<file path="src/rtl/dac_sample_fifo.sv">
// rtl/dac_sample_fifo.sv - DAC playback sample FIFO with prefill and underflow repeat
//
// Purpose:
//   Decouples the filter output (anc_top) from the I2S transmitter. Samples
//   are buffered in a circular FIFO. Playback begins only once PREFILL
//   entries are stored. Before that, requests are answered with silence.
//   While running, an empty FIFO repeats the last delivered sample.
//
// Optional feature:
//   DAC_FIFO_STATS_EN - when defined, ovf_cnt/unf_cnt count overflow and
//   underflow events and saturate at 255. When undefined, both are tied to 0.
//
// Ports:
//   clk         in   1      single clock, rising edge
//   rst_n       in   1      asynchronous active-low reset
//   in_sample   in   WIDTH  sample from the filter (two's complement)
//   in_valid    in   1      write strobe; the producer never stalls
//   flush       in   1      synchronous clear, overrides all other inputs
//   out_req     in   1      request pulse from the I2S transmitter
//   out_sample  out  WIDTH  sample presented to the transmitter
//   out_valid   out  1      one-cycle pulse marking a new out_sample
//   level       out  AW+1   current occupancy
//   running     out  1      high in RUN state
//   ovf_cnt     out  8      overflow event count (stats build only)
//   unf_cnt     out  8      underflow event count (stats build only)

module dac_sample_fifo #(
  parameter int WIDTH   = 16,
  parameter int DEPTH   = 8,
  parameter int PREFILL = 4
) (
  input  logic                     clk,
  input  logic                     rst_n,
  input  logic [WIDTH-1:0]         in_sample,
  input  logic                     in_valid,
  input  logic                     flush,
  input  logic                     out_req,
  output logic [WIDTH-1:0]         out_sample,
  output logic                     out_valid,
  output logic [$clog2(DEPTH):0]   level,
  output logic                     running,
  output logic [7:0]               ovf_cnt,
  output logic [7:0]               unf_cnt
);

  localparam int AW = $clog2(DEPTH);
  localparam int LW = AW + 1;

  typedef enum logic {
    S_FILL = 1'b0,
    S_RUN  = 1'b1
  } state_t;

  state_t           r_state;
  state_t           w_state_nxt;

  logic [WIDTH-1:0] r_mem [DEPTH];
  logic [AW-1:0]    r_wptr;
  logic [AW-1:0]    r_rptr;
  logic [LW-1:0]    r_level;
  logic [LW-1:0]    w_level_nxt;
  logic [WIDTH-1:0] r_last;
  logic [WIDTH-1:0] r_out_sample;
  logic             r_out_valid;

  logic             w_empty;
  logic             w_full;
  logic             w_req_acc;
  logic             w_rd;
  logic             w_wr;
  logic [WIDTH-1:0] w_out_data;

  // Occupancy is judged on the state before this cycle's update, so a
  // write into an empty FIFO does not satisfy a read in the same cycle.
  assign w_empty = (r_level == '0);
  assign w_full  = (r_level == LW'(DEPTH));

  // A request is serviced with out_valid on the next cycle. While that
  // response is being issued, a still-asserted out_req is the same request
  // held over and is not counted again.
  assign w_req_acc = out_req & ~r_out_valid;

  always_comb begin
    w_rd        = 1'b0;
    w_wr        = 1'b0;
    w_level_nxt = r_level;
    w_state_nxt = r_state;
    if (flush) begin
      w_level_nxt = '0;
      w_state_nxt = S_FILL;
    end else begin
      w_rd = w_req_acc && (r_state == S_RUN) && !w_empty;
      // When the FIFO is full, a read in the same cycle frees the slot
      // the write lands in, so the write is still accepted.
      w_wr = in_valid && (!w_full || w_rd);
      w_level_nxt = r_level + LW'(w_wr) - LW'(w_rd);
      if ((r_state == S_FILL) && (w_level_nxt >= LW'(PREFILL))) begin
        w_state_nxt = S_RUN;
      end
    end
  end

  // In FILL the transmitter gets silence. In RUN it gets the head entry,
  // or the previous sample again when nothing is queued.
  always_comb begin
    w_out_data = '0;
    if (r_state == S_RUN) begin
      if (w_empty) begin
        w_out_data = r_last;
      end else begin
        w_out_data = r_mem[r_rptr];
      end
    end
  end

  // Sample storage is not reset. The pointers and level alone decide
  // which entries are live, so stale data is never read out.
  always_ff @(posedge clk) begin
    if (w_wr) begin
      r_mem[r_wptr] <= in_sample;
    end
  end

  always_ff @(posedge clk or negedge rst_n) begin
    if (!rst_n) begin
      r_state      <= S_FILL;
      r_wptr       <= '0;
      r_rptr       <= '0;
      r_level      <= '0;
      r_last       <= '0;
      r_out_sample <= '0;
      r_out_valid  <= 1'b0;
    end else if (flush) begin
      r_state     <= S_FILL;
      r_wptr      <= '0;
      r_rptr      <= '0;
      r_level     <= '0;
      r_last      <= '0;
      r_out_valid <= 1'b0;
    end else begin
      r_state     <= w_state_nxt;
      r_level     <= w_level_nxt;
      r_out_valid <= w_req_acc;
      if (w_wr) begin
        r_wptr <= r_wptr + 1'b1;
      end
      if (w_rd) begin
        r_rptr <= r_rptr + 1'b1;
        r_last <= r_mem[r_rptr];
      end
      if (w_req_acc) begin
        r_out_sample <= w_out_data;
      end
    end
  end

  assign out_sample = r_out_sample;
  assign out_valid  = r_out_valid;
  assign level      = r_level;
  assign running    = (r_state == S_RUN);

`ifdef DAC_FIFO_STATS_EN
  logic       w_ovf;
  logic       w_unf;
  logic [7:0] r_ovf_cnt;
  logic [7:0] r_unf_cnt;

  assign w_ovf = ~flush & in_valid & w_full & ~w_rd;
  assign w_unf = ~flush & w_req_acc & (r_state == S_RUN) & w_empty;

  always_ff @(posedge clk or negedge rst_n) begin
    if (!rst_n) begin
      r_ovf_cnt <= '0;
      r_unf_cnt <= '0;
    end else if (flush) begin
      r_ovf_cnt <= '0;
      r_unf_cnt <= '0;
    end else begin
      if (w_ovf && (r_ovf_cnt != 8'hFF)) begin
        r_ovf_cnt <= r_ovf_cnt + 8'd1;
      end
      if (w_unf && (r_unf_cnt != 8'hFF)) begin
        r_unf_cnt <= r_unf_cnt + 8'd1;
      end
    end
  end

  assign ovf_cnt = r_ovf_cnt;
  assign unf_cnt = r_unf_cnt;
`else
  assign ovf_cnt = 8'd0;
  assign unf_cnt = 8'd0;
`endif

endmodule

</file>
<file path="config.mk">
export PLATFORM = ihp-sg13g2
export DESIGN_NAME = dac_sample_fifo
export DESIGN_NICKNAME = d
export VERILOG_FILES = /design/src/rtl/dac_sample_fifo.sv
export SDC_FILE = /design/constraint.sdc
export NUM_CORES = 1
export LEC_CHECK = 0
export BUFFER_PORTS_ARGS = -buffer_cell sg13g2_buf_2
export CAP_MARGIN = 25
export CORE_MARGIN = 18
export CORE_UTILIZATION = 45
export CTS_CLUSTER_DIAMETER = 100
export DETAILED_ROUTE_END_ITERATION = 10
export PLACE_DENSITY_LB_ADDON = 0.12
export SYNTH_ARGS = -nofsm -noshare
export SYNTH_HDL_FRONTEND = slang
export SYNTH_SLANG_ARGS = --single-unit
</file>
<file path="constraint.sdc">
create_clock -name clk -period 3.6 [get_ports clk]
set_clock_uncertainty 0.15 [all_clocks]
set_input_delay 0.9 -clock clk [delete_from_list [all_inputs] [get_ports clk]]
set_output_delay 0.9 -clock clk [all_outputs]
set_load 0.02 [all_outputs]
</file>
==> impl_metrics.csv, run 1 <==
group,metric,value,unit
outcome,status,"complete, but fails checks",
outcome,violations,"fanout limit",
floorplan,ios,59,
synth,synthFlopType,"dfrbpq_1",
global_route,grt_pass1_wl,37800,um
route,route.detailed.drc,0,
timing,tns,0,ns
timing,setup_viol,0,
clock_tree,cts_buffers,49,
critical_path,cp-start-kind,"primary input",
critical_path,path_max_fanout,8,
power_and_ir_drop,p_leak,1050,nW
timing,hold_slack,0.152,ns
timing,tightestPinTransition,0.414,ns
finish,drive_gt1_share,11.6,%
synth,synth_compound_area_share,3.30,%
critical_path,path_cells,"buf_2, nand3b_1, and3_1, nor4_2, buf_1, mux2_1",
finish,post-route-util,53.8,%
critical_path,worst-setup-path-type,"primary input to flip-flop",
synth,seq_area_frac_synth,56.4,%
route,wl_per_cell,28.6,um
route,first_pass_iters,4,
synth,synth_xor_area_share,0.291,%
timing,max_freq,0.466,GHz
synth,syn_inst,626,
critical_path,reg2reg_depth,8,
clock_tree,clkLatencyLatePin,0.38,ns
synth,synth_comb_area_leader,"multiplexers",
critical_path,rr_endpoint,"r_last[9]$_DFFE_PN0P_",
synth,netlist_area,0.0149,sq mm
hold_path,hp-class,"flip-flop to flip-flop",
route,routed_via_density,5.89,
global_route,grtUsageTotal,6.93,%
timing,final_max_slew_viol_count,0,
critical_path,rrSetupSlack,1.69,ns
clock_tree,cts_post_setup_buffers_inserted,0,
place,gp_congestion,0.485,
critical_path,worstPathBufferInverterCount,2,
synth,ys.warnings.count,1,
timing,max_slew_margin,83.5,%
timing,finalCritPeriodShare,59.6,%
global_route,antenna_found_initial,0,
hold_path,hold-path-endpoint,"r_last[4]$_DFFE_PN0P_",
clock_tree,clk_pin_slew,0.03,ns
synth,synthSimpleGateAreaFrac,6.08,%
floorplan,die_x,218,um
clock_tree,cts_tree,"built",
timing,post-route-min-period,2.15,ns
critical_path,cp_top_family,"simple AND/OR/NAND/NOR gates",
finish,multi_input_area,0.00545,sq mm
finish,num_antenna_cells,0,
critical_path,worst_ep_arrival_time,2.25,ns
timing,finalHoldViolCount,0,
route,wirelength,24200,um
floorplan,taps,0,
critical_path,cp_slowest_cell,"buf_1",
critical_path,crit_required,3.70,ns
clock_tree,cts_sinks,172,
synth,ys_types,33,
finish,final_nets,857,
clock_tree,postCtsResizedCells,0,
floorplan,core_area,0.0323,sq mm
synth,synth-seq-cells,172,
synth,synthMuxAreaShare,26.8,%
power_and_ir_drop,vdd_drop_max,5.62,mV
route,drt-initial-drc-count,125,
clock_tree,max-clock-path-buffers,3,
place,pre_cts_ws,1.03,ns
critical_path,end_kind,"flip-flop",
synth,syn_area_per_cell,23.9,sq um
clock_tree,cts_root_buf,"buf_8",
global_route,overflow,0,
finish,fill_cells,1700,
critical_path,max_stage_delay,0.36,ns
clock_tree,holdBufCountCts,0,
synth,synth.area.top_cells,"dfrbpq_1 (56%), mux2_1 (23%), mux4_1 (3.8%), buf_8 (2.1%), buf_1 (1.8%)",
floorplan,die_area,0.0476,sq mm
power_and_ir_drop,power_density,297,mW/mm^2
synth,synth_top_cell_area_share,56.4,%
timing,drv_fanout,1,
finish,regArea,0.00843,sq mm
timing,rsz0062_at_grt,"no",
finish,syn2layout_area_growth,16.3,%
route,vias,4983,
global_route,grt_pass1_vias,5506,
floorplan,rows,47,
hold_path,whs_path_depth,2,
route,ant_nets,0,
clock_tree,htree_levels,5,
global_route,grt_max_degree,17,
timing,fin_ws,1.45,ns
floorplan,start_util,46.2,%
run,max_cap_viol_count,0,
floorplan,die_h,218,um
place,port_buffers,42,
critical_path,r2r_start,"r_rptr[1]$_DFFE_PN0P_",
hold_path,hold_start,"r_last[4]$_DFFE_PN0P_",
place,hpwl,17700,um
synth,synth_top_area_cell,"dfrbpq_1",
cell type report:
class,instances,area share (%)
clock buffer,49,8.66
clock inverter,12,0.376
timing repair buffer,94,4.36
sequential,172,48.5
inverter,24,0.762
multi-input combinational,351,31.3
tie,144,6.01
sequential cells by signal, summed over array words and instances (netlist names):
register and count:
level 4, out_sample 16, out_valid 1, r_last 16, r_mem 128, r_rptr 3
r_wptr 3, running 1
logic make-up (layout without fill, tap and decap cells):
| family | Yosys count | after routing |
|---|---|---|
| AND/OR/NAND/NOR | 95 | 95 |
| AO/OA/AOI/OAI | 49 | 49 |
| multiplexers | 204 | 204 |
| XOR/XNOR | 3 | 3 |
| buffers and inverters | 101 | 179 |
| other | 2 | 144 |
| flip-flops | 172 | 172 |
cells in the mapped netlist (all sizes together) (7+ instances only):
library cell / n
o21ai: 22
a22oi: 17
dfrbpq: 172
inv: 24
nor3: 10
nor2: 8
nand4: 7
mux4: 15
nand2: 36
buf: 77
mux2: 189
nand2b: 9
per-layer routing:
layer | global-route usage (%) | vias to the layer above | wire length, um
Metal1 | - | 2635 | -
Metal3 | 12.1 | 44 | 11800
Metal2 | 16.0 | 2302 | 12200
Metal4 | 0.00923 | 2 | 199
Metal5 | 0 | - | 1
worst max path at each step:
| stage | startpoint | end | slack [ns] | cells past startpoint |
|---|---|---|---|---|
| final | out_req | r_mem[1][0]$_DFFE_PP_ | 1.45 | 6 |
| after global routing | out_req | r_mem[1][0]$_DFFE_PP_ | 1.35 | 6 |
| after CTS | out_req | r_mem[1][7]$_DFFE_PP_ | 1.43 | 6 |
| after detailed placement | out_req | r_mem[1][0]$_DFFE_PP_ | 1.03 | 6 |
| after global placement | out_req | r_mem[1][12]$_DFFE_PP_ | 1.04 | 6 |
| after floorplan | out_req | r_mem[1][10]$_DFFE_PP_ | 1.60 | 8 |
cell usage in the layout (no fill, tap or decap), types with 4 or more instances in the layout:
| master | n |
|---|---|
| buf_16 | 16 |
| mux4_1 | 15 |
| nand2b_1 | 9 |
| a22oi_1 | 17 |
| dfrbpq_1 | 172 |
| a21oi_1 | 5 |
| nand2_1 | 36 |
| inv_1 | 35 |
| nand4_1 | 7 |
| o21ai_1 | 22 |
| nand3_1 | 5 |
| tielo | 16 |
| nor3_1 | 7 |
| a21o_1 | 5 |
| nor2_1 | 8 |
| buf_2 | 42 |
| buf_1 | 52 |
| or4_1 | 4 |
| buf_8 | 33 |
| tiehi | 128 |
| mux2_1 | 189 |
report_power, final:
group          internal, mW  total, mW  switching (mW)
clock                  1.33       1.94           0.608
combinational         0.184      0.311           0.127
sequential             2.84       2.91          0.0663
total                  4.35       5.16           0.802
metrics by stage:
step | total power [mW] | std cells | instance area, sq um
after floorplan | 3.16 | 768 | 16000
after global placement | 3.24 | 785 | 15800
after detailed placement | 3.24 | 785 | 15800
after CTS | 5.19 | 846 | 17400
after global routing | 5.33 | 846 | 17400
final | 5.16 | 846 | 17400
worst reg2reg max path, stage by stage, from the launching register on:
cell,delay (ns)
dfrbpq_1,0.28
buf_1,0.24
buf_1,0.16
buf_1,0.17
buf_1,0.25
mux2_1,0.22
mux4_1,0.20
nand2_1,0.07
o21ai_1,0.06
Note: power is estimated with default switching activity, not from simulation.
==> inputs of run 2 (changes only) <==
--- a/config.mk
+++ b/config.mk
@@ -5,6 +5,7 @@
 export SDC_FILE = /design/constraint.sdc
 export NUM_CORES = 1
 export LEC_CHECK = 0
+export ABC_AREA = 1
 export BUFFER_PORTS_ARGS = -buffer_cell sg13g2_buf_2
 export CAP_MARGIN = 25
 export CORE_MARGIN = 18
==> constraint.sdc (replaced) <==
create_clock -name clk -period 1.7 [get_ports clk]
set_clock_uncertainty 0.15 [all_clocks]
set_input_delay 0.425 -clock clk [delete_from_list [all_inputs] [get_ports clk]]
set_output_delay 0.425 -clock clk [all_outputs]
set_load 0.02 [all_outputs]
==> impl_metrics.csv, run 2 <==
group,metric,value,unit
synth,syn_area_per_cell,16.6,sq um
route,drt-metal2-wl,13800,um
global_route,grt_pass1_wl,43000,um
synth,synth.area.top_cells,"dfrbpq_1 (59%), o21ai_1 (9.5%), nand2_1 (8.9%), nand3_1 (5.6%), nand2b_1 (4.0%)",
clock_tree,cts_root_buf,"buf_8",
critical_path,path_cells,"nor2_2, nand3_1, nand3_1, nand2_1, nand2_2, nand3_1, nand3_1, nand3_1, nand2_1, nand2_1",
floorplan,die_x,215,um
synth,syn_inst,865,
clock_tree,clkLatencyLatePin,0.38,ns
timing,hold_slack,0.0718,ns
synth,synthSimpleGateAreaFrac,21.0,%
synth,synth_xor_area_share,0.202,%
finish,final_common_cell,"nand2_1",
critical_path,crit_required,1.81,ns
critical_path,worstPathBufferInverterCount,0,
synth,yosysMostFrequentCell,"nand2_1",
finish,final_nets,1164,
hold_path,hp-class,"primary input to asynchronous set/reset pin",
place,port_buffers,42,
clock_tree,cts_buffers,49,
clock_tree,clk_pin_slew,0.03,ns
floorplan,die_h,215,um
synth,synth-seq-cells,172,
route,wl_per_cell,23.7,um
critical_path,path_max_fanout,6,
finish,drive_gt1_share,14.7,%
route,first_pass_iters,4,
power_and_ir_drop,p_leak,965,nW
clock_tree,cts_post_setup_buffers_inserted,0,
timing,tightestPinTransition,0.313,ns
run,max_cap_viol_count,0,
synth,ys_top_cells_by_count,"nand2_1 (177), dfrbpq_1 (172), o21ai_1 (151), nand3_1 (88), nand2b_1 (64)",
floorplan,core_area,0.0316,sq mm
synth,seq_area_frac_synth,58.7,%
finish,regMostFlops,"r_mem",
route,wirelength,27400,um
route,dr_wl_metal4,251,um
place,placedCellCount,1092,
finish,fill_cells,1740,
global_route,grt_max_degree,17,
timing,final_max_slew_viol_count,0,
critical_path,crit_path_frequent_cell,"nand3_1",
floorplan,rows,47,
timing,max_freq,0.644,GHz
synth,synth_top_cell_area_share,58.7,%
global_route,overflow,0,
route,vias,6317,
global_route,antenna_found_initial,0,
timing,rsz0062_at_grt,"no",
place,pre_cts_ws,-0.0103,ns
clock_tree,max-clock-path-buffers,3,
synth,synthFlopType,"dfrbpq_1",
clock_tree,postCtsResizedCells,0,
floorplan,taps,0,
timing,max_slew_margin,87.5,%
critical_path,end_kind,"flip-flop",
power_and_ir_drop,power_density,733,mW/mm^2
timing,fin_ws,0.146,ns
route,routed_via_density,5.48,
critical_path,cp-start-kind,"flip-flop",
finish,fin_cells,1153,
power_and_ir_drop,total_power,13.1,mW
place,gp_congestion,0.463,
floorplan,die_area,0.0461,sq mm
timing,finalCritPeriodShare,91.4,%
clock_tree,cts_tree,"built",
route,route.detailed.drc,0,
timing,finalHoldViolCount,0,
synth,ys.warnings.count,1,
clock_tree,holdBufCountCts,0,
outcome,status,"complete, but fails checks",
synth,synthMuxAreaShare,0,%
global_route,grt_pass1_vias,6772,
clock_tree,cts_sinks,172,
power_and_ir_drop,vdd_drop_max,19.7,mV
synth,synth_comb_area_leader,"simple AND/OR/NAND/NOR gates",
route,ant_nets,0,
outcome,violations,"fanout limit",
clock_tree,htree_levels,5,
timing,post-route-min-period,1.55,ns
critical_path,worst-setup-path-type,"flip-flop to flip-flop",
finish,syn2layout_area_growth,24.6,%
place,hpwl,20200,um
timing,drv_fanout,1,
floorplan,start_util,45.4,%
global_route,grtUsageTotal,8.16,%
finish,multi_input_area,0.00497,sq mm
synth,ys_types,23,
finish,regArea,0.00843,sq mm
finish,num_antenna_cells,0,
route,drt-initial-drc-count,255,
synth,synth_compound_area_share,13.4,%
finish,largest_reg_flops,128,
finish,final_cell_mix,"nand2_1 (177), dfrbpq_1 (172), o21ai_1 (151)",
floorplan,ios,59,
finish,final_area,0.0179,sq mm
synth,netlist_area,0.0144,sq mm
critical_path,cp_top_family,"simple AND/OR/NAND/NOR gates",
critical_path,worst_ep_arrival_time,1.67,ns
synth,synth_top_area_cell,"dfrbpq_1",
critical_path,max_stage_delay,0.27,ns
place,place_area,0.0163,sq mm
timing,setup_viol,0,
critical_path,cp_slowest_cell,"nand3_1",
route,route.metal3.wl,13300,um
## run 2: changes by cell type after synthesis, sizes merged, moves of 6 or more
| cell | change |
|---|---|
| o21ai | +129 |
| a22oi | +11 |
| mux2 | -189 |
| nor3 | -6 |
| nand2b | +55 |
| mux4 | -15 |
| nor4 | -6 |
| inv | +28 |
| a21oi | +21 |
| nand3 | +83 |
| nand2 | +155 |
| buf | -10 |
## run 2: routing by layer
layer	up-vias	part of all wire [%]	GRT usage (%)
Metal1	3427	-	-
Metal2	2843	51	18.6
Metal3	45	48	14.4
Metal4	2	0.92	0
Metal5	-	0.011	0
## run 2: cell families after synthesis
kind of cell           Yosys count
other                            2
AO/OA/AOI/OAI                  206
buffers and inverters          119
flip-flops                     172
XOR/XNOR                         2
AND/OR/NAND/NOR                364
## run 2: through the flow
stage | setup TNS (ns) | utilization [%]
floorplan | 0 | -
global placement | 0 | 51.6
detailed placement | -0.0103 | 51.6
CTS | 0 | 56.5
global route | 0 | 56.5
finish | 0 | 56.5
## run 2: final timing paths
kind	to	depth (start not counted)	slack [ns]	startpoint
max in group asynchronous	r_last[8]$_DFFE_PN0P_	3	0.88	rst_n
min in group clk	out_valid$_DFF_PN0_	3	0.08	out_req
hold reg to reg	r_mem[5][12]$_DFFE_PP_	2	0.13	r_mem[5][12]$_DFFE_PP_
setup / recovery	running$_DFFE_PN0P_	10	0.15	level[2]$_DFF_PN0_
setup reg to reg	running$_DFFE_PN0P_	10	0.15	level[2]$_DFF_PN0_
hold / removal	level[3]$_DFF_PN0_	1	0.07	rst_n
## run 2: layout make-up
type                       instances  area share [%]
clock inverter                    12           0.365
multi-input combinational        572            27.8
inverter                          52            1.62
clock buffer                      49            8.41
tie                              144            5.84
timing repair buffer             152            8.86
sequential                       172            47.1
## run 2: report_power, final
part           switching (mW)  internal [mW]  total, mW
clock network            1.35           2.81       4.16
logic                    1.00          0.789       1.79
registers               0.338           6.81       7.15
==> inputs of run 3 (changes only) <==
--- a/config.mk
+++ b/config.mk
@@ -13,6 +13,7 @@
 export CTS_CLUSTER_DIAMETER = 100
 export DETAILED_ROUTE_END_ITERATION = 10
 export PLACE_DENSITY_LB_ADDON = 0.12
+export RECOVER_POWER = 100
 export SYNTH_ARGS = -nofsm -noshare
 export SYNTH_HDL_FRONTEND = slang
 export SYNTH_SLANG_ARGS = --single-unit
==> impl_metrics.csv, run 3 (synthesis results as in run 2) <==
group,metric,value,unit
outcome,status,"complete, but fails checks",
outcome,violations,"fanout limit",
clock_tree,max-clock-path-buffers,3,
finish,largest_reg_flops,128,
clock_tree,cts_root_buf,"buf_8",
route,wirelength,27300,um
clock_tree,clk_pin_slew,0.03,ns
hold_path,hp-class,"primary input to asynchronous set/reset pin",
power_and_ir_drop,power_density,738,mW/mm^2
critical_path,end_kind,"flip-flop",
power_and_ir_drop,clkPwrFrac,31.9,%
floorplan,die_x,215,um
finish,final_nets,1164,
clock_tree,cts_tree,"built",
route,ant_nets,0,
power_and_ir_drop,p_sw,2.67,mW
critical_path,worst-setup-path-type,"flip-flop to flip-flop",
timing,max_slew_margin,88.8,%
clock_tree,htree_levels,5,
timing,rsz0062_at_grt,"no",
finish,regMostFlops,"r_mem",
place,port_buffers,42,
clock_tree,cts_post_setup_buffers_inserted,0,
global_route,grt_pass1_vias,6772,
timing,tns,0,ns
global_route,grt_max_degree,17,
finish,final_cell_mix,"nand2_1 (183), dfrbpq_1 (172), o21ai_1 (151)",
clock_tree,holdBufCountCts,0,
floorplan,taps,0,
finish,drive_gt1_share,10.4,%
place,hpwl,20200,um
route,first_pass_iters,4,
global_route,overflow,0,
critical_path,cp-start-kind,"flip-flop",
timing,max_freq,0.641,GHz
place,gp_congestion,0.463,
floorplan,rows,47,
floorplan,core_area,0.0316,sq mm
power_and_ir_drop,combPwrFrac,13.3,%
power_and_ir_drop,p_leak,969,nW
floorplan,die_area,0.0461,sq mm
place,place_area,0.0163,sq mm
power_and_ir_drop,vdd_drop_max,19.7,mV
global_route,grtUsageTotal,8.16,%
route,wl_per_cell,23.7,um
floorplan,die_h,215,um
floorplan,start_util,45.4,%
power_and_ir_drop,p_int,10.4,mW
timing,drv_fanout,1,
timing,final_max_slew_viol_count,0,
finish,final_common_cell,"nand2_1",
global_route,grt_pass1_wl,43000,um
critical_path,worst_ep_arrival_time,1.67,ns
route,drt-initial-drc-count,271,
route,route.detailed.drc,0,
clock_tree,cts_buffers,49,
global_route,antenna_found_initial,0,
finish,num_antenna_cells,0,
critical_path,crit_required,1.81,ns
critical_path,path_max_fanout,6,
route,vias,6320,
power_and_ir_drop,power_frac_seq,54.8,%
timing,post-route-min-period,1.56,ns
clock_tree,postCtsResizedCells,0,
clock_tree,clkLatencyLatePin,0.38,ns
finish,final_area,0.0177,sq mm
route,routed_via_density,5.48,
run,max_cap_viol_count,0,
timing,finalHoldViolCount,0,
floorplan,ios,59,
clock_tree,cts_sinks,172,
timing,setup_viol,0,
power_and_ir_drop,sw_frac_of_total,20.5,%
timing,finalCritPeriodShare,91.8,%
timing,tightestPinTransition,0.280,ns
finish,syn2layout_area_growth,23.0,%
## run 3: cell count changes in the layout (fill, tap and decap cells not counted)
| cell | delta |
|---|---|
| nor2_2 | -1 |
| nand2_1 | +6 |
| buf_4 | -11 |
| buf_1 | +42 |
| buf_8 | -2 |
| buf_16 | -1 |
| nand2_2 | -6 |
| buf_2 | -28 |
| nor2_1 | +1 |
## run 3: critical path, stage by stage, from the launching register on
cell	delay (ns)
dfrbpq_1	0.24
nor2_1	0.08
nand3_1	0.25
nand2_1	0.15
nand3_1	0.13
nand2_2	0.07
nand3_1	0.12
nand3_1	0.08
nand3_1	0.08
nand2_1	0.04
nand2_1	0.05
## run 3: power by group through the flow
stage	clock [mW]	combinational (mW)	sequential, mW
after global routing	4.39	1.96	7.23
after CTS	4.20	1.80	7.16
after detailed placement	0	1.78	7.20
after floorplan	0	1.18	7.19
after global placement	0	1.76	7.19
final	4.16	1.73	7.14
## run 3: final cells by class
type	count	area (sq um)
multi-input cells	572	4940
clock buffers	49	1500
fillers	1769	14000
inverters	52	290
tie cells	144	1050
flip-flops and latches	172	8430
repair buffers	152	1380
clock inverters	12	65.3
## run 3: path summary, 6_finish.rpt
check	slack (ns)	cells past startpoint	end	from
min in group clk	0.10	3	out_valid$_DFF_PN0_	out_req
setup / recovery	0.14	10	running$_DFFE_PN0P_	level[2]$_DFF_PN0_
max in group asynchronous	0.78	3	r_last[8]$_DFFE_PN0P_	rst_n
setup reg to reg	0.14	10	running$_DFFE_PN0P_	level[2]$_DFF_PN0_
hold reg to reg	0.13	2	r_mem[5][12]$_DFFE_PP_	r_mem[5][12]$_DFFE_PP_
hold / removal	0.09	1	level[3]$_DFF_PN0_	rst_n
## run 3: metal layers
metal / share of wire (%) / track usage (%) / wire, um
Metal3: 49 / 14.4 / 13300
Metal2: 51 / 18.6 / 13800
Metal5: 0 / 0 / 0
Metal4: 0.81 / 0 / 222
## run 3: metrics by stage
step | util [%] | hold slack (ns) | power, mW | cells | worst slack [ns]
after global placement | 51.6 | 0.125 | 8.95 | 1092 | 0.0262
after global routing | 55.8 | 0.0386 | 13.6 | 1153 | 0.00329
after CTS | 56.5 | 0.0513 | 13.2 | 1153 | 0.172
after floorplan | - | 0.115 | 8.37 | 1007 | 0.293
final | 55.8 | 0.0927 | 13.0 | 1153 | 0.140
after detailed placement | 51.6 | 0.129 | 8.99 | 1092 | -0.0103
